## src/rtl/alu_seq_pkg.sv

```systemverilog
// Shared types and constants for the ALU op sequencer.
package alu_seq_pkg;

    localparam int OP_W   = 4;
    localparam int SEL_W  = 13;
    localparam int DATA_W = 32;
    localparam int Z_W    = 64;
    localparam int CNT_W  = 8;

    localparam logic [OP_W-1:0] OP_ADD  = 4'd0;
    localparam logic [OP_W-1:0] OP_SUB  = 4'd1;
    localparam logic [OP_W-1:0] OP_MUL  = 4'd2;
    localparam logic [OP_W-1:0] OP_DIV  = 4'd3;
    localparam logic [OP_W-1:0] OP_SHR  = 4'd4;
    localparam logic [OP_W-1:0] OP_SHRA = 4'd5;
    localparam logic [OP_W-1:0] OP_SHL  = 4'd6;
    localparam logic [OP_W-1:0] OP_ROR  = 4'd7;
    localparam logic [OP_W-1:0] OP_ROL  = 4'd8;
    localparam logic [OP_W-1:0] OP_AND  = 4'd9;
    localparam logic [OP_W-1:0] OP_OR   = 4'd10;
    localparam logic [OP_W-1:0] OP_NEG  = 4'd11;
    localparam logic [OP_W-1:0] OP_NOT  = 4'd12;

    typedef enum logic [1:0] {
        ST_IDLE = 2'd0,
        ST_EXEC = 2'd1,
        ST_RESP = 2'd2
    } state_t;

endpackage

```

## src/rtl/alu_op_decode.sv

```systemverilog
// Opcode decoder: one-hot ALU select, settle time, HI/LO writeback and
// illegal-opcode flag. Purely combinational.
module alu_op_decode
    import alu_seq_pkg::*;
#(
    parameter int BASIC_WAIT = 0,
    parameter int MUL_WAIT   = 2,
    parameter int DIV_WAIT   = 3
) (
    input  logic [OP_W-1:0]  i_op,
    output logic [SEL_W-1:0] o_sel,
    output logic [CNT_W-1:0] o_wait,
    output logic             o_hi_we,
    output logic             o_illegal
);

    // Illegal opcodes select nothing and settle immediately.
    always_comb begin
        o_sel     = '0;
        o_wait    = CNT_W'(BASIC_WAIT);
        o_hi_we   = 1'b0;
        o_illegal = (i_op > OP_NOT);
        if (!o_illegal) begin
            o_sel = SEL_W'(1) << i_op;
        end else begin
            o_wait = '0;
        end
        case (i_op)
            OP_MUL: begin
                o_wait  = CNT_W'(MUL_WAIT);
                o_hi_we = 1'b1;
            end
            OP_DIV: begin
                o_wait  = CNT_W'(DIV_WAIT);
                o_hi_we = 1'b1;
            end
            default: ;
        endcase
    end

endmodule

```

## src/rtl/alu_op_sequencer.sv

```systemverilog
// Issue/capture controller for the combinational ALU. Holds operands and a
// one-hot select for the op's settle time, then captures the 64-bit result
// into Z and presents it on a valid/ready response.
// Optional macro DIVZERO_CHK_EN: short-circuit DIV by zero with a flagged,
// fixed result instead of waiting for the ALU.
module alu_op_sequencer
    import alu_seq_pkg::*;
#(
    parameter int BASIC_WAIT = 0,
    parameter int MUL_WAIT   = 2,
    parameter int DIV_WAIT   = 3
) (
    input  logic              i_clock,
    input  logic              i_clear_n,
    input  logic              i_req_valid,
    output logic              o_req_ready,
    input  logic [OP_W-1:0]   i_req_op,
    input  logic [DATA_W-1:0] i_req_a,
    input  logic [DATA_W-1:0] i_req_b,
    output logic [DATA_W-1:0] o_alu_a,
    output logic [DATA_W-1:0] o_alu_b,
    output logic [SEL_W-1:0]  o_alu_sel,
    input  logic [Z_W-1:0]    i_alu_c,
    output logic              o_rsp_valid,
    input  logic              i_rsp_ready,
    output logic [DATA_W-1:0] o_rsp_lo,
    output logic [DATA_W-1:0] o_rsp_hi,
    output logic              o_rsp_hi_we,
    output logic              o_rsp_illegal,
    output logic              o_rsp_divzero
);

    state_t              r_state, w_next;
    logic [CNT_W-1:0]    r_cnt;
    logic [DATA_W-1:0]   r_a, r_b;
    logic [SEL_W-1:0]    r_sel;
    logic                r_hi_we, r_illegal, r_divzero;
    logic [Z_W-1:0]      r_z;

    logic [SEL_W-1:0]    w_dec_sel;
    logic [CNT_W-1:0]    w_dec_wait, w_wait;
    logic                w_dec_hi_we, w_dec_illegal, w_dz;
    logic                w_accept, w_capture;

    alu_op_decode #(
        .BASIC_WAIT (BASIC_WAIT),
        .MUL_WAIT   (MUL_WAIT),
        .DIV_WAIT   (DIV_WAIT)
    ) u_decode (
        .i_op      (i_req_op),
        .o_sel     (w_dec_sel),
        .o_wait    (w_dec_wait),
        .o_hi_we   (w_dec_hi_we),
        .o_illegal (w_dec_illegal)
    );

    // Divide-by-zero detection overrides the DIV settle time.
`ifdef DIVZERO_CHK_EN
    assign w_dz   = (i_req_op == OP_DIV) && (i_req_b == '0);
    assign w_wait = w_dz ? '0 : w_dec_wait;
`else
    assign w_dz   = 1'b0;
    assign w_wait = w_dec_wait;
`endif

    // State register.
    always_ff @(posedge i_clock) begin
        if (!i_clear_n) r_state <= ST_IDLE;
        else            r_state <= w_next;
    end

    // Next-state and handshake/select outputs.
    always_comb begin
        w_next      = r_state;
        o_req_ready = 1'b0;
        o_rsp_valid = 1'b0;
        o_alu_sel   = '0;
        w_accept    = 1'b0;
        w_capture   = 1'b0;
        case (r_state)
            ST_IDLE: begin
                o_req_ready = 1'b1;
                if (i_req_valid) begin
                    w_accept = 1'b1;
                    w_next   = ST_EXEC;
                end
            end
            ST_EXEC: begin
                o_alu_sel = r_sel;
                if (r_cnt == '0) begin
                    w_capture = 1'b1;
                    w_next    = ST_RESP;
                end
            end
            ST_RESP: begin
                o_rsp_valid = 1'b1;
                if (i_rsp_ready) w_next = ST_IDLE;
            end
            default: w_next = ST_IDLE;
        endcase
    end

    // Operand/flag load on accept, settle countdown, Z capture.
    always_ff @(posedge i_clock) begin
        if (!i_clear_n) begin
            r_cnt     <= '0;
            r_a       <= '0;
            r_b       <= '0;
            r_sel     <= '0;
            r_hi_we   <= 1'b0;
            r_illegal <= 1'b0;
            r_divzero <= 1'b0;
            r_z       <= '0;
        end else begin
            if (w_accept) begin
                r_a       <= i_req_a;
                r_b       <= i_req_b;
                r_sel     <= w_dec_sel;
                r_hi_we   <= w_dec_hi_we;
                r_illegal <= w_dec_illegal;
                r_divzero <= w_dz;
                r_cnt     <= w_wait;
            end else if (r_state == ST_EXEC && r_cnt != '0) begin
                r_cnt <= r_cnt - 1'b1;
            end
            if (w_capture) begin
                if (r_illegal)      r_z <= '0;
                else if (r_divzero) r_z <= {r_a, 32'hFFFF_FFFF};
                else                r_z <= i_alu_c;
            end
        end
    end

    assign o_alu_a       = r_a;
    assign o_alu_b       = r_b;
    assign o_rsp_lo      = r_z[DATA_W-1:0];
    assign o_rsp_hi      = r_z[Z_W-1:DATA_W];
    assign o_rsp_hi_we   = r_hi_we;
    assign o_rsp_illegal = r_illegal;
    assign o_rsp_divzero = r_divzero;

endmodule

```

## config.mk

```make
export PLATFORM = asap7
export DESIGN_NAME = alu_op_sequencer
export DESIGN_NICKNAME = d
export VERILOG_FILES = /design/src/rtl/alu_seq_pkg.sv /design/src/rtl/alu_op_decode.sv /design/src/rtl/alu_op_sequencer.sv
export SDC_FILE = /design/constraint.sdc
export NUM_CORES = 1
export LEC_CHECK = 0
export BUFFER_PORTS_ARGS = -buffer_cell BUFx2_ASAP7_75t_R
export CORE_MARGIN = 0.75
export CORE_UTILIZATION = 40
export CORNER = TC
export CTS_BUF_LIST = BUFx8_ASAP7_75t_R
export DETAILED_ROUTE_END_ITERATION = 10
export PLACE_DENSITY_LB_ADDON = 0.2
export SYNTH_ARGS = -nofsm -noshare
export SYNTH_HDL_FRONTEND = slang
export SYNTH_SLANG_ARGS = --single-unit
```

## constraint.sdc

```tcl
# times in ps, capacitances in fF
create_clock -name i_clock -period 690 [get_ports i_clock]
set_input_delay 103.5 -clock i_clock [delete_from_list [all_inputs] [get_ports i_clock]]
set_output_delay 103.5 -clock i_clock [all_outputs]
set_load 1 [all_outputs]
```

## asap7_excerpts/config.mk

```make
# From asap7/config.mk (excerpt)
# The design's config.mk overrides what is set with ?=.
export DONT_USE_CELLS          = *x1p*_ASAP7* *xp*_ASAP7*
export DONT_USE_CELLS          += SDF* ICG*
export MIN_ROUTING_LAYER       ?= M2
export MIN_CLK_ROUTING_LAYER   ?= M4
export MAX_ROUTING_LAYER       ?= M7
```

## asap7_excerpts/tech.lef

```lef
# From asap7/lef/asap7_tech_1x_201209.lef (excerpt)
LAYER M1
  TYPE ROUTING ;
  DIRECTION VERTICAL ;
  PITCH 0.036 ;
  WIDTH 0.018 ;
END M1
LAYER M2
  TYPE ROUTING ;
  DIRECTION HORIZONTAL ;
  WIDTH 0.018 ;
  PITCH 0.045 0.036 ;
END M2
LAYER M3
  TYPE ROUTING ;
  DIRECTION VERTICAL ;
  PITCH 0.036 ;
  WIDTH 0.018 ;
END M3
LAYER M4
  TYPE ROUTING ;
  DIRECTION HORIZONTAL ;
  PITCH 0.048 ;
  WIDTH 0.024 ;
END M4
LAYER M5
  TYPE ROUTING ;
  DIRECTION VERTICAL ;
  PITCH 0.048 ;
  WIDTH 0.024 ;
END M5
LAYER M6
  TYPE ROUTING ;
  DIRECTION HORIZONTAL ;
  PITCH 0.064 ;
  WIDTH 0.032 ;
END M6
LAYER M7
  TYPE ROUTING ;
  DIRECTION VERTICAL ;
  PITCH 0.064 ;
  WIDTH 0.032 ;
  TYPE ROUTING ;
  DIRECTION VERTICAL ;
END M7
# From asap7/lef/asap7sc7p5t_28_R_1x_220121a.lef (excerpt)
SITE asap7sc7p5t
  CLASS CORE ;
  SIZE 0.054 BY 0.270 ;
END asap7sc7p5t
```

## asap7_excerpts/setRC.tcl

```tcl
# From asap7/setRC.tcl (excerpt)
# kohm/um and fF/um, for estimates until the routed wires are extracted.
set_layer_rc -layer M2 -resistance 4.62311E-02 -capacitance 1.84542E-01
set_layer_rc -layer M3 -resistance 3.63251E-02 -capacitance 1.53955E-01
set_layer_rc -layer M4 -resistance 2.03083E-02 -capacitance 1.89434E-01
set_layer_rc -layer M5 -resistance 1.93005E-02 -capacitance 1.71593E-01
set_layer_rc -layer M6 -resistance 1.18619E-02 -capacitance 1.76146E-01
set_layer_rc -layer M7 -resistance 1.25311E-02 -capacitance 1.47030E-01
set_wire_rc -signal -resistance 3.23151E-02 -capacitance 1.73323E-01
set_wire_rc -clock -resistance 5.13971E-02 -capacitance 1.44549E-01
```

## asap7_excerpts/cells.lib

```liberty
/* An excerpt, not the whole library; the values are those that the flow read. It holds, for a
   selection of cell families, the type with the most total area after synthesis of the first run.
   Some cells of the worst setup path after synthesis of the first run are included. Some of that
   path's arcs have their delay table, with only the index points near the path's slews and loads.
   All files have the units and conditions of the first. Everything else is left out. */
/* asap7/lib/NLDM/asap7sc7p5t_INVBUF_RVT_TT_nldm_220122.lib.gz */
library (asap7sc7p5t_INVBUF_RVT_TT_nldm_211120) {
  delay_model : table_lookup;
  capacitive_load_unit (1,ff);
  leakage_power_unit : "1pW";
  time_unit : "1ps";
  voltage_unit : "1V";
  input_threshold_pct_fall : 50;
  input_threshold_pct_rise : 50;
  nom_temperature : 25;
  nom_voltage : 0.7;
  output_threshold_pct_fall : 50;
  output_threshold_pct_rise : 50;
  slew_lower_threshold_pct_fall : 10;
  slew_lower_threshold_pct_rise : 10;
  slew_upper_threshold_pct_fall : 90;
  slew_upper_threshold_pct_rise : 90;
  operating_conditions (PVT_0P7V_25C) {
    process : 1;
    temperature : 25;
    voltage : 0.7;
  }
  lu_table_template (delay_template_7x7_x1) {
    variable_1 : input_net_transition;
    variable_2 : total_output_net_capacitance;
  }
  cell (BUFx2_ASAP7_75t_R) {
    area : 0.0729;
    pin (Y) {
      direction : output;
      function : "A";
      max_capacitance : 92.16;
      timing () {
        related_pin : "A";
        timing_sense : positive_unate;
        timing_type : combinational;
        cell_rise (delay_template_7x7_x1) {
          index_1 ("40, 80, 160");
          index_2 ("1.44, 2.88, 5.76");
          values ( \
            "27.6291, 31.04, 37.1229", \
            "34.9755, 38.488, 44.615", \
            "44.65, 48.4698, 54.6971" \
          );
        }
      }
    }
    pin (A) {
      direction : input;
      capacitance : 0.534279;
    }
  }
  cell (INVx1_ASAP7_75t_R) {
    area : 0.04374;
    pin (Y) {
      direction : output;
      function : "!A";
      max_capacitance : 46.08;
      timing () {
        related_pin : "A";
        timing_sense : negative_unate;
        timing_type : combinational;
        cell_rise (delay_template_7x7_x1) {
          index_1 ("20, 40, 80");
          index_2 ("1.44, 2.88, 5.76");
          values ( \
            "15.2686, 21.1646, 32.4575", \
            "20.6986, 28.2361, 39.9619", \
            "28.1233, 38.7407, 54.3196" \
          );
        }
      }
    }
    pin (A) {
      direction : input;
      capacitance : 0.619928;
    }
  }
}
/* asap7/lib/NLDM/asap7sc7p5t_OA_RVT_TT_nldm_211120.lib.gz */
library (asap7sc7p5t_OA_RVT_TT_nldm_211120) {
  cell (OA211x2_ASAP7_75t_R) {
    area : 0.11664;
    leakage_power () {
      value : 158.446;
    }
    pin (Y) {
      direction : output;
      function : "(A1 * B * C) + (A2 * B * C)";
      max_capacitance : 92.16;
    }
    pin (A1) {
      direction : input;
      capacitance : 0.488092;
    }
    pin (A2) {
      direction : input;
      capacitance : 0.516908;
    }
    pin (B) {
      direction : input;
      capacitance : 0.393812;
    }
    pin (C) {
      direction : input;
      capacitance : 0.404454;
    }
  }
}
/* asap7/lib/NLDM/asap7sc7p5t_SEQ_RVT_TT_nldm_220123.lib */
library (asap7sc7p5t_SEQ_RVT_TT_nldm_220123) {
  lu_table_template (delay_template_7x7) {
    variable_1 : input_net_transition;
    variable_2 : total_output_net_capacitance;
  }
  cell (DFFHQNx1_ASAP7_75t_R) {
    area : 0.2916;
    leakage_power () {
      value : 229.737;
    }
    pin (QN) {
      direction : output;
      function : "IQN";
      max_capacitance : 46.08;
      timing () {
        related_pin : "CLK";
        timing_sense : non_unate;
        timing_type : rising_edge;
        cell_fall (delay_template_7x7) {
          index_1 ("5, 10");
          index_2 ("2.88, 5.76, 11.52");
          values ( \
            "58.9449, 71.3712, 92.0028", \
            "60.6831, 73.1098, 93.7363" \
          );
        }
      }
    }
    pin (CLK) {
      direction : input;
      capacitance : 0.474736;
    }
    pin (D) {
      direction : input;
      capacitance : 0.558822;
    }
    ff (IQN,IQNN) {
      clocked_on : "CLK";
      next_state : "!D";
    }
  }
}
/* asap7/lib/NLDM/asap7sc7p5t_SIMPLE_RVT_TT_nldm_211120.lib.gz */
library (asap7sc7p5t_SIMPLE_RVT_TT_nldm_211120) {
  lu_table_template (delay_template_7x7_x1) {
    variable_1 : input_net_transition;
    variable_2 : total_output_net_capacitance;
  }
  cell (AND3x1_ASAP7_75t_R) {
    area : 0.08748;
    leakage_power () {
      value : 100.76;
    }
    pin (Y) {
      direction : output;
      function : "(A * B * C)";
      max_capacitance : 46.08;
      timing () {
        related_pin : "B";
        timing_sense : positive_unate;
        timing_type : combinational;
        cell_rise (delay_template_7x7_x1) {
          index_1 ("10, 20, 40, 80");
          index_2 ("0.72, 1.44");
          values ( \
            "24.1001, 27.8392", \
            "26.3619, 30.0796", \
            "30.2558, 34.1009", \
            "36.0929, 39.9638" \
          );
        }
      }
    }
    pin (A) {
      direction : input;
      capacitance : 0.589755;
    }
    pin (B) {
      direction : input;
      capacitance : 0.553015;
    }
    pin (C) {
      direction : input;
      capacitance : 0.55229;
    }
  }
}
```

# --- Yosys cells after proc, flatten, opt, wreduce, memory -nomap -nowiden ---
# Index checks and enable logic that the tools add are counted.
word_totals:
  reg_bits: 153
  out_inout_bits: 146
classes:
  n_eq_ne: 7
  add_sub_neg: 1
  n_reduce_logical: 7
  shifts: 1
  order_cmp: 1
  mux: 17
ops:
  columns: ["op", "n"]
  rows:
  - ["$mux W64", 1]
  - ["$mux W13", 2]
  - ["$mux W8", 2]
  - ["$shl A1 B4 Y13 const A", 1]
  - ["$eq A4 B2 Y1 const B", 2]
  - ["$logic_not A8 Y1", 1]
  - ["$reduce_bool A8 Y1", 1]
  - ["$sub A8 B1 Y8 const B", 1]
  - ["$mux W1", 7]
  - ["$mux W2", 3]
  - ["$ne A2 B2 Y1 const B", 3]
  - ["$pmux W2 S3", 1]
  - ["$gt A4 B4 Y1 const B", 1]
  - ["$pmux W2 S2", 1]
  - ["$reduce_and A3 Y1", 1]
  - ["$eq A2 B1 Y1 const B", 1]
  - ["$eq A2 B2 Y1 const B", 1]
  - ["$logic_not A2 Y1", 1]
  - ["$reduce_bool A2 Y1", 1]
  - ["$reduce_or A2 Y1", 1]
  - ["$logic_and A1 B1 Y1", 1]

# --- Depth between registers and ports, before layout ---
# Gate-level depths: netlist of the first run.
depth:
  depth_word: 4
  mapped_depth: 6
  ltp_nobuf: 4

# --- By module ---
# Synthesis of the first run repeated with hierarchy kept, for this count alone.
hier_totals:
  cells_unflattened: 806
  area_unflattened_um2: 100.631
modules_own_cells:
  columns: ["module", "area_per_inst_um2", "cells_per_inst", "n_inst"]
  rows:
  - ["alu_op_sequencer", 97.380, 773, 1]
  - ["alu_op_decode", 3.251, 33, 1]

# --- Worst setup path after synthesis of the first run ---
# Ideal clock, no wire load.
synth_path:
  path_kind: "register to output"
  startpoint: "register r_state[0]"
  endpoint: "output o_alu_sel[10]"
  n_path_buf: 1
  path_stages_with_launch: 4
  path_slack_ps: 414.8
  required_time_ps: 586.5
  arrival_time_ps: 171.7
  cell_sequence: "DFFHQNx1 > INVx1 > BUFx2 > AND3x1"
synth_between:
  elab_chain_len: 2
synth_rtl:
  columns: ["item", "line_no", "text"]
  rows:
  - ["start: declaration", "alu_op_sequencer.sv:33", "state_t r_state, w_next;"]
  - ["start signal: assignment", "alu_op_sequencer.sv:69", "else r_state <= w_next;"]
  - ["$eq A2 B1 Y1", "alu_op_sequencer.sv:80", "case (r_state)"]
  - ["$mux W13", "alu_op_sequencer.sv:80", null]
  - ["end: declaration", "alu_op_sequencer.sv:22", "output logic [SEL_W-1:0] o_alu_sel,"]
# No other way between the ends.

# --- Worst setup path after layout of the first run ---
layout_path:
  startpoint: "register r_state[0]"
  endpoint: "register r_z[7]"
layout_between:
  elab_chain_len: 2
layout_rtl:
  columns: ["item", "line_no", "text"]
  rows:
  - ["$eq A2 B1 Y1", "alu_op_sequencer.sv:80", null]
  - ["$mux W1", "alu_op_sequencer.sv:80", null]
  - ["end signal: assignment", "alu_op_sequencer.sv:128", "else if (r_divzero) r_z <= {r_a, 32'hFFFF_FFFF};"]
  - ["end signal: assignment", "alu_op_sequencer.sv:129", "else r_z <= i_alu_c;"]
  - ["end: declaration", "alu_op_sequencer.sv:38", "logic [Z_W-1:0] r_z;"]
# No other way between the ends.
# A chain may end at the register's enable or synchronous reset.

# --- Use of the excerpt's cells after synthesis of the first run ---
synth_cells_by_type:
  columns: ["cell", "n", "total_area_um2"]
  rows:
  - ["DFFHQNx1", 153, 44.615]
  - ["OA211x2", 65, 7.582]
  - ["AND3x1", 85, 7.436]
  - ["INVx1", 157, 6.867]
  - ["BUFx2", 44, 3.208]
  - ["other types (24)", 273, 26.958]
  - ["all cells", 777, 96.665]

# --- Worst setup path after synthesis of the first run, arc by arc ---
# Ideal clock, no wire load.
synth_launch:
  path_kind: "register to output"
  launch_clk_at_ps: 0.0
synth_path_arcs:
  columns: ["cell", "pins", "edges", "input_transition_ps", "output_load_fF", "cell_delay_ps"]
  rows:
  - ["DFFHQNx1", "CLK -> QN", "rise -> fall", 0.0, 4.28, 63.2]
  - ["INVx1", "A -> Y", "fall -> rise", 43.8, 5.35, 39.6]
  - ["BUFx2", "A -> Y", "rise -> rise", 54.0, 5.53, 39.3]
  - ["AND3x1", "B -> Y", "rise -> rise", 28.8, 1.00, 29.6]
synth_path_end:
  arrival_time_ps: 171.7
  required_time_ps: 586.5
  path_slack_ps: 414.8

==> results.toml, run 1 <==
[outcome]
status = "complete, no violations"

[grt]
grt_pass1_vias = 6865
grt_max_degree = 115
grt_overflow_total = 0
grt_pass1_wl_um = 3240
track_usage = 0.0866

[critical_path]
critPathMaxFanout = 34
rr_startpoint = "r_state[0]$_SDFFE_PN0P_"
critPathCaptureType = "register"
reg2reg_depth = 5
path_cells = "INVx1 -> AND4x2 -> BUFx3 -> AND3x1 -> OA21x2"
r2r_end = "r_z[7]$_SDFFE_PN0P_"
critical_path_class = "register to register"
cp-endpoint = "r_z[7]$_SDFFE_PN0P_"
worstPathArrival_ps = 466
cp_data_required_time_ps = 739
reg2reg_slack_ps = 273
critPathLaunch = "r_state[0]$_SDFFE_PN0P_"
startpoint_type = "register"
crit_path_top_delay_cell = "AND4x2"
slowest_delay_ps = 118

[die]
io_pins = 282
die_height_um = 17.0
die_w_um = 17.0
start_util = 0.405
die_area_um2 = 291
core_area_um2 = 239
rows = 57

[finish]
layout_commonest_cell = "BUFx2"
final_cell_mix = "BUFx2 (279), INVx1 (160), DFFHQNx1 (152), AND3x1 (85)"
syn_to_final_growth_pct = 24.9
instances_no_fill = 1152
diodes = 0
design_area_um2 = 121
fin_util = 0.506
drive_gt1_frac = 0.512
final_nets = 1161

[timing]
worst_pin_slew_ps = 253
min_period_ps = 417
finClkSkew_ps = 4.82
rsz0062_at_grt = "false"
hold_viol = 0
setup_violations = 0
drv_slew = 0
max_freq_ghz = 2.40
hold_ws_ps = 63.6
setup_tns_ps = 0
period_share = 0.604
max_slew_margin = 0.210

[power_and_ir_drop]
p_per_area_nw_per_um2 = 6030
leakage_nw = 114
ir_worst_vdd_v = 0.00196

[clocking]
post_cts_resized = 0
htreeDepth = 4
clk_latency_ps = 63
cts_sinks = 153
cts_tree = "done"
cts_setup_buffers = 0
clockBufferDepth = 2
clock-root-buffer = "BUFx8"
clk_pin_slew_ps = 19
numCtsBuffers = 17
cts_hold_repair.buffers = 0

[drt]
drt-initial-drc-count = 187
drt_wl_total_um = 2110
dr.pass1.iters = 4
drc_errors = 0
drtAntennaViolNets = 0
avgViaCountPerCell = 6.40
route.vias.total = 7371
drt-wirelength-per-cell_um = 1.83

[placed_design]
place.port_buffers = 280
dpl-instance-area_um2 = 116
place_inst = 1120
hpwl_um = 1450
gp_congestion = 0.540

[flow_run]
maxCapViolations = 0

[synthesis]
synthesis.nets = 913
synth_area_um2 = 96.7
yosysSeqAreaShare = 0.462
ys_ff_latch = 153
synth_cells = 777
yosys_warnings = 1
post_synth_num_cell_types = 29
avgSynthCellArea_um2 = 0.124

[hold_path]
hold_class = "register to register"
critical path: cells and delay by family, from the launching register on:
| kind | cells | cell delay (ps) |
|---|---|---|
| and+or+nand+nor | 2 | 151 |
| buffers and inverters | 2 | 138 |
| AOI/OAI and AO/OA | 1 | 22 |
| DFF | 1 | 72 |
state kept, by name, indices dropped and copies added, names as in the netlist:
name           cells
r_z               64
r_cnt              8
o_rsp_hi_we        1
r_sel             13
r_state            2
o_alu_b           32
o_alu_a           32
o_rsp_illegal      1
synth_stat cells (all sizes together):
master / number / area (um2)
NOR2: 67 / 5.86
OA211: 65 / 7.58
TIELO: 1 / 0.0437
OR4: 1 / 0.102
AOI211: 3 / 0.525
OA21: 67 / 6.84
NAND3: 1 / 0.160
OR3: 3 / 0.262
AO211: 1 / 0.233
AND4: 7 / 0.744
BUF: 58 / 5.25
OR2: 67 / 5.86
AOI21: 3 / 0.350
AO221: 1 / 0.146
OR5: 1 / 0.117
INV: 157 / 6.87
AND2: 12 / 1.05
DFFHQN: 153 / 44.6
AND5: 1 / 0.117
AO32: 13 / 1.52
OAI21: 1 / 0.117
AND3: 85 / 7.44
AO22: 2 / 0.262
AO21: 3 / 0.262
NAND2: 4 / 0.350
worst min-delay path by stage:
| stage | startpoint | end | slack, ps | cells past startpoint |
|---|---|---|---|---|
| 5_1_grt | r_cnt[7]$_SDFFE_PN0P_ | r_cnt[7]$_SDFFE_PN0P_ | 66 | 2 |
| 3_3_place_gp | r_cnt[7]$_SDFFE_PN0P_ | r_cnt[7]$_SDFFE_PN0P_ | 62 | 2 |
| 4_1_cts | r_cnt[7]$_SDFFE_PN0P_ | r_cnt[7]$_SDFFE_PN0P_ | 64 | 2 |
| 6_report | r_sel[0]$_SDFFE_PN0P_ | r_sel[0]$_SDFFE_PN0P_ | 64 | 2 |
| 2_1_floorplan | r_cnt[7]$_SDFFE_PN0P_ | r_cnt[7]$_SDFFE_PN0P_ | 60 | 2 |
| 3_5_place_dp | r_cnt[7]$_SDFFE_PN0P_ | r_cnt[7]$_SDFFE_PN0P_ | 62 | 2 |
kinds of logic after synthesis:
family / count (synthesis) / synth area share
buf+inv: 215 / 0.125
other cells: 1 / 0.000452
flops: 153 / 0.462
simple gates: 249 / 0.228
compound gates: 159 / 0.184
cell type report:
class,instances,area (um2)
tie,1,0.0437
inverter,157,6.87
timing repair buffer,287,21.3
fill,1300,118
sequential,153,44.6
multi-input combinational,408,39.9
clock inverter,15,1.69
clock buffer,17,2.97
tap,114,3.32
metrics by stage:
step / setup slack, ps / power, mW
after global placement: 286 / 0.536
after CTS: 280 / 0.732
final: 273 / 0.727
after global routing: 263 / 0.751
after floorplan: 415 / 0.493
after detailed placement: 280 / 0.536
per-layer routing:
layer | part of all wire | up-vias | wire [um] | GRT usage
M7 | 0 | - | 0 | 0
M5 | 0.049 | 0 | 103 | 0.0315
M2 | 0.42 | 3768 | 888 | 0.210
M6 | 0 | 0 | 0 | 0
M3 | 0.40 | 474 | 848 | 0.146
M4 | 0.13 | 139 | 270 | 0.0440
M1 | - | 2990 | - | -
power by group:
| part | total, mW | switching [mW] | internal, mW |
|---|---|---|---|
| sequential | 0.331 | 0.0173 | 0.314 |
| combinational | 0.195 | 0.0939 | 0.101 |
| clock | 0.201 | 0.108 | 0.0939 |
(Power assumes the default switching activity.)
==> inputs of run 2 (changes only) <==
Clock period 690 ps to 415 ps, I/O delays scaled along.
==> run 2 against run 1 <==
Clock-buffer cell count increased by 1. Die area stayed put. Flip-flop and latch count is the same. Routed wire length shrank 0.90%. Combinational power increased by 67%. Clock skew shrank 0.60 ps. Clock power is 76% higher. Cell count is 0.35% higher. Critical path depth is the same. Sequential share of layout area is 0.28 points lower. Sequential power grew 66%. Non-clock buffer count increased by 4. Critical path type unchanged. Critical endpoint is now r_z[52]$_SDFFE_PN0P_.
==> results.toml, run 2 (synthesis gave the netlist of run 1 again) <==
[power_and_ir_drop]
power_mw = 1.23
ir_worst_vdd_v = 0.00309
pwr-share-comb = 0.265
p_per_area_nw_per_um2 = 10100
p_switching_uw = 372
power.share.switching = 0.303
leakage_nw = 115
seqPwrFrac = 0.447
p_int_uw = 856
clock_power_share = 0.288

[grt]
grt_max_degree = 74
track_usage = 0.0852
grt_pass1_vias = 6780
grt_overflow_total = 0
grt_pass1_wl_um = 3190

[critical_path]
startpoint_type = "register"
critPathCaptureType = "register"
worstPathArrival_ps = 372
cp_data_required_time_ps = 467
reg2reg_slack_ps = 94
critical_path_class = "register to register"
critPathMaxFanout = 73

[drt]
drt_wl_total_um = 2090
drt-initial-drc-count = 159
route.vias.total = 7297
avgViaCountPerCell = 6.31
dr.pass1.iters = 5
drtAntennaViolNets = 0
drt-wirelength-per-cell_um = 1.81
drc_errors = 0

[placed_design]
gp_congestion = 0.540
dpl-instance-area_um2 = 116
hpwl_um = 1470
place.port_buffers = 280
dp_slack_ps = 109
place_inst = 1124

[timing]
max_freq_ghz = 3.12
hold_ws_ps = 29.3
setup_violations = 0
setup_tns_ps = 0
finClkSkew_ps = 4.22
setup_ws_ps = 94.4
hold_viol = 0
max_slew_margin = 0.501
worst_pin_slew_ps = 160
rsz0062_at_grt = "false"
min_period_ps = 321
drv_slew = 0
period_share = 0.772

[clocking]
htreeDepth = 4
clock-root-buffer = "BUFx8"
cts_sinks = 153
numCtsBuffers = 17
clockBufferDepth = 2
post_cts_resized = 0
cts_hold_repair.buffers = 0
clk_latency_ps = 63
cts_setup_buffers = 0
clk_pin_slew_ps = 18
cts_tree = "done"

[finish]
fin_util = 0.510
diodes = 0
final_nets = 1165
instances_no_fill = 1156
fillCellCount = 1272
layout_commonest_cell = "BUFx2"
final_cell_mix = "BUFx2 (279), INVx1 (158), DFFHQNx1 (152), AND3x1 (85)"
largest_reg_flops = 64
regMostFlops = "r_z"
design_area_um2 = 122
drive_gt1_frac = 0.515
syn_to_final_growth_pct = 25.8

[die]
io_pins = 282
rows = 57
die_w_um = 17.0
start_util = 0.405
die_height_um = 17.0
core_area_um2 = 239
die_area_um2 = 291

[flow_run]
maxCapViolations = 0

[outcome]
status = "complete, no violations"

[hold_path]
hold_class = "input pin to register"
[run 2: power groups by stage]
stage	clock network (mW)	registers (mW)	logic, mW
2_1_floorplan	0	0.562	0.257
3_3_place_gp	0	0.566	0.325
3_5_place_dp	0	0.566	0.326
4_1_cts	0.360	0.550	0.327
5_1_grt	0.373	0.551	0.343
6_report	0.354	0.549	0.325
[run 2: layout make-up]
cell class,count,area (um2),area share
Multi-Input combinational cell,408,39.9,0.328
Clock inverter,14,2.03,0.0167
Inverter,157,6.87,0.0565
Tap cell,114,3.32,0.0273
Clock buffer,18,3.15,0.0259
Sequential cell,153,44.6,0.367
Timing Repair Buffer,291,21.7,0.178
Tie cell,1,0.0437,0.000360
[run 2: worst paths after layout]
| path | cells past startpoint | to | start |
|---|---|---|---|
| setup / recovery | 5 | r_z[52]$_SDFFE_PN0P_ | r_cnt[0]$_SDFFE_PN0P_ |
| hold / removal | 2 | r_sel[7]$_SDFFE_PN0P_ | i_req_op[2] |
| setup reg to reg | 5 | r_z[52]$_SDFFE_PN0P_ | r_cnt[0]$_SDFFE_PN0P_ |
| hold reg to reg | 2 | r_sel[7]$_SDFFE_PN0P_ | r_sel[7]$_SDFFE_PN0P_ |
[run 2: routing by layer]
layer / up-vias / routed length, um / global-route usage
M7: - / 0 / 0
M6: 0 / 0 / 0
M5: 0 / 93 / 0.0298
M4: 142 / 283 / 0.0414
M3: 495 / 856 / 0.144
M2: 3662 / 859 / 0.209
M1: 2998 / - / -
[run 2: worst max-delay path, stage by stage, from the launching register on]
cell,delay (ps)
DFFHQNx1,71
AND4x2,51
AND4x2,43
BUFx6f,45
AND3x1,39
OA21x2,21
==> inputs of run 3 (changes only) <==
Settings changed: ABC_AREA set to 1.
Clock period 415 ps to 260 ps, I/O delays scaled along.
==> run 3 against run 2 <==
The run now ends with negative setup slack unresolved. Combinational power grew to 3.8 times the previous value. Die area grew 10%. Sequential share of layout area shrank 4.6 points. Critical path depth is the same. First-iteration DRC count shrank 26%. Worst hold slack lost 21 ps. Via count grew 9.8%. Clock-buffer cell count shrank 1. Critical path type is now register to output pin.
==> results.toml, run 3 <==
[synthesis]
synthesis.nets = 1010
yosysSeqAreaShare = 0.414
ys_ff_latch = 153
post_synth_num_cell_types = 26
synthFlopType = "DFFHQNx1"
synthTopCellsByArea = "DFFHQNx1 (41%), OA21x2 (12%), OAI21x1 (8.1%)"
yosys_warnings = 1
yosysTopAreaCellShare = 0.414
synthArstFlopShare = 0
synth_area_um2 = 108
ys_top_cells_by_count = "INVx1 (155), DFFHQNx1 (153), OA21x2 (130)"
synth_most_common_cell = "INVx1"
synth_area_leader_cell = "DFFHQNx1"
avgSynthCellArea_um2 = 0.123
synth_cells = 874

[finish]
final_cell_mix = "BUFx2 (274), INVx1 (152), DFFHQNx1 (151), OA21x2 (130), NAND2x1 (78)"
diodes = 0
layout_commonest_cell = "BUFx2"
final_nets = 1295
syn_to_final_growth_pct = 29.1
regMostFlops = "r_z"
instances_no_fill = 1292
drive_gt1_frac = 0.493
largest_reg_flops = 64
fin_util = 0.525

[grt]
grt_pass1_vias = 7759
grt_pass1_wl_um = 3750
grt_overflow_total = 0
grt_max_degree = 68
track_usage = 0.0900

[placed_design]
hpwl_um = 1710
place.port_buffers = 280
place_inst = 1246
gp_congestion = 0.542

[critical_path]
startpoint_type = "register"
slowest_delay_ps = 63
reg2reg_slack_ps = 7
path_cells = "BUFx3 -> BUFx3 -> NAND2x2 -> INVx1 -> BUFx2"
cp_top_family = "buffers and inverters"
cp_data_required_time_ps = 221
crit_buf_inv = 4
crit_path_top_delay_cell = "DFFHQNx2"
critical_path_class = "register to output pin"
critPathCaptureType = "output pin"
worst_path_most_repeated_cell = "BUFx3"
worstPathArrival_ps = 228
critPathMaxFanout = 3

[timing]
hold_viol = 0
max_slew_margin = 0.601
setup_violations = 7
finClkSkew_ps = 4.43
period_share = 1.03
min_period_ps = 267
worst_pin_slew_ps = 128
drv_slew = 0
setup_ws_ps = -7.45
max_freq_ghz = 3.74
setup_tns_ps = -17.3
rsz0062_at_grt = "true"
hold_ws_ps = 8.43

[power_and_ir_drop]
p_per_area_nw_per_um2 = 19700
leakage_nw = 129
p_int_mw = 1.68
pwr-share-comb = 0.448
power.share.switching = 0.387
power_mw = 2.75
seqPwrFrac = 0.345
clock_power_share = 0.207
p_switching_mw = 1.06
ir_worst_vdd_v = 0.0178

[clocking]
cts_sinks = 153
numCtsBuffers = 17
cts_tree = "done"
clk_latency_ps = 64
htreeDepth = 4
clock-root-buffer = "BUFx8"
cts_hold_repair.buffers = 0
clk_pin_slew_ps = 24
clockBufferDepth = 2

[drt]
drt-wirelength-per-cell_um = 1.87
drtAntennaViolNets = 0
route.vias.total = 8014
dr.pass1.iters = 2
drt-initial-drc-count = 117
drc_errors = 0
drt_wl_total_um = 2410
avgViaCountPerCell = 6.20

[outcome]
violations = "negative setup slack"
status = "finished, violations left"

[die]
io_pins = 282
rows = 60
die_height_um = 17.9
start_util = 0.407
die_w_um = 17.9
core_area_um2 = 265
die_area_um2 = 321

[hold_path]
hold_class = "input pin to register"

[flow_run]
maxCapViolations = 0
==> run 3: cell types whose count changed in the layout (fill, tap and decap cells not counted), sizes merged, moves of 12 or more <==
cell and delta:
NOR2 -38, OAI21 +74, OA21 +63, OA211 -65
BUF +38, NAND2 +79, AOI21 +70, AO32 -12
AND2 +55, OR2 -67, AND3 -71
==> run 3: power groups by stage <==
stage / Clock [mW] / Sequential [mW] / Combinational [mW]
global route: 0.600 / 0.952 / 1.30
CTS: 0.580 / 0.948 / 1.18
detailed placement: 0 / 0.978 / 1.15
finish: 0.569 / 0.947 / 1.23
global placement: 0 / 0.977 / 1.15
floorplan: 0 / 0.981 / 0.879
==> run 3: metal layers <==
layer	track usage	share of wire	vias to the layer above	wire length (um)
M1	-	-	3311	-
M4	0.0475	0.10	170	246
M2	0.202	0.40	4086	972
M5	0.0320	0.054	0	130
M6	0	0	0	0
M7	0	0	-	0
M3	0.163	0.44	447	1060
==> run 3: worst min-delay path: cells and delay by family <==
kind / cells / cell delay [ps]
buf+inv: 1 / 15
compound gates: 2 / 38
==> run 3: cell families after synthesis <==
logic type	share of synthesized area
xor+xnor	0.00446
flops	0.414
other cells	0.000406
compound gates	0.299
simple gates	0.170
buf+inv	0.112
==> run 3: final timing paths <==
| kind | startpoint | to | depth (start not counted) |
|---|---|---|---|
| hold reg to reg | o_rsp_hi_we$_SDFFE_PN0P_ | o_rsp_hi_we$_SDFFE_PN0P_ | 1 |
| hold / removal | i_req_b[28] | o_alu_b[28]$_SDFFE_PN0P_ | 3 |
| setup / recovery | r_state[0]$_SDFFE_PN0P_ | o_req_ready | 5 |
| setup reg to reg | r_state[0]$_SDFFE_PN0P_ | o_alu_b[0]$_SDFFE_PN0P_ | 6 |
==> run 3: what timing repair did <==
item / 4_1_cts / 5_1_grt
setup buffers: 6 / 4
hold endpoints to repair: 0 / 0
resized for setup: 12 / 12
cloned: 1 / 3
pin swaps: 0 / 7
endpoints found under the setup margin: 14 / 102
==> run 3: cell type report <==
type / instances / area, um2
Tap cell: 120 / 3.50
Timing Repair Buffer: 330 / 26.9
Multi-Input combinational cell: 500 / 51.4
Tie cell: 1 / 0.0437
Sequential cell: 153 / 44.6
Clock inverter: 15 / 2.78
Inverter: 156 / 6.93
Fill cell: 1482 / 126
Clock buffer: 17 / 2.97
==> run 3: per-stage QoR <==
stage / worst slack (ps) / cell area (um2)
CTS: -4.79 / 138
floorplan: 6.28 / 108
detailed placement: 5.54 / 131
finish: -7.45 / 139
global placement: 8.08 / 131
global route: -14.1 / 139
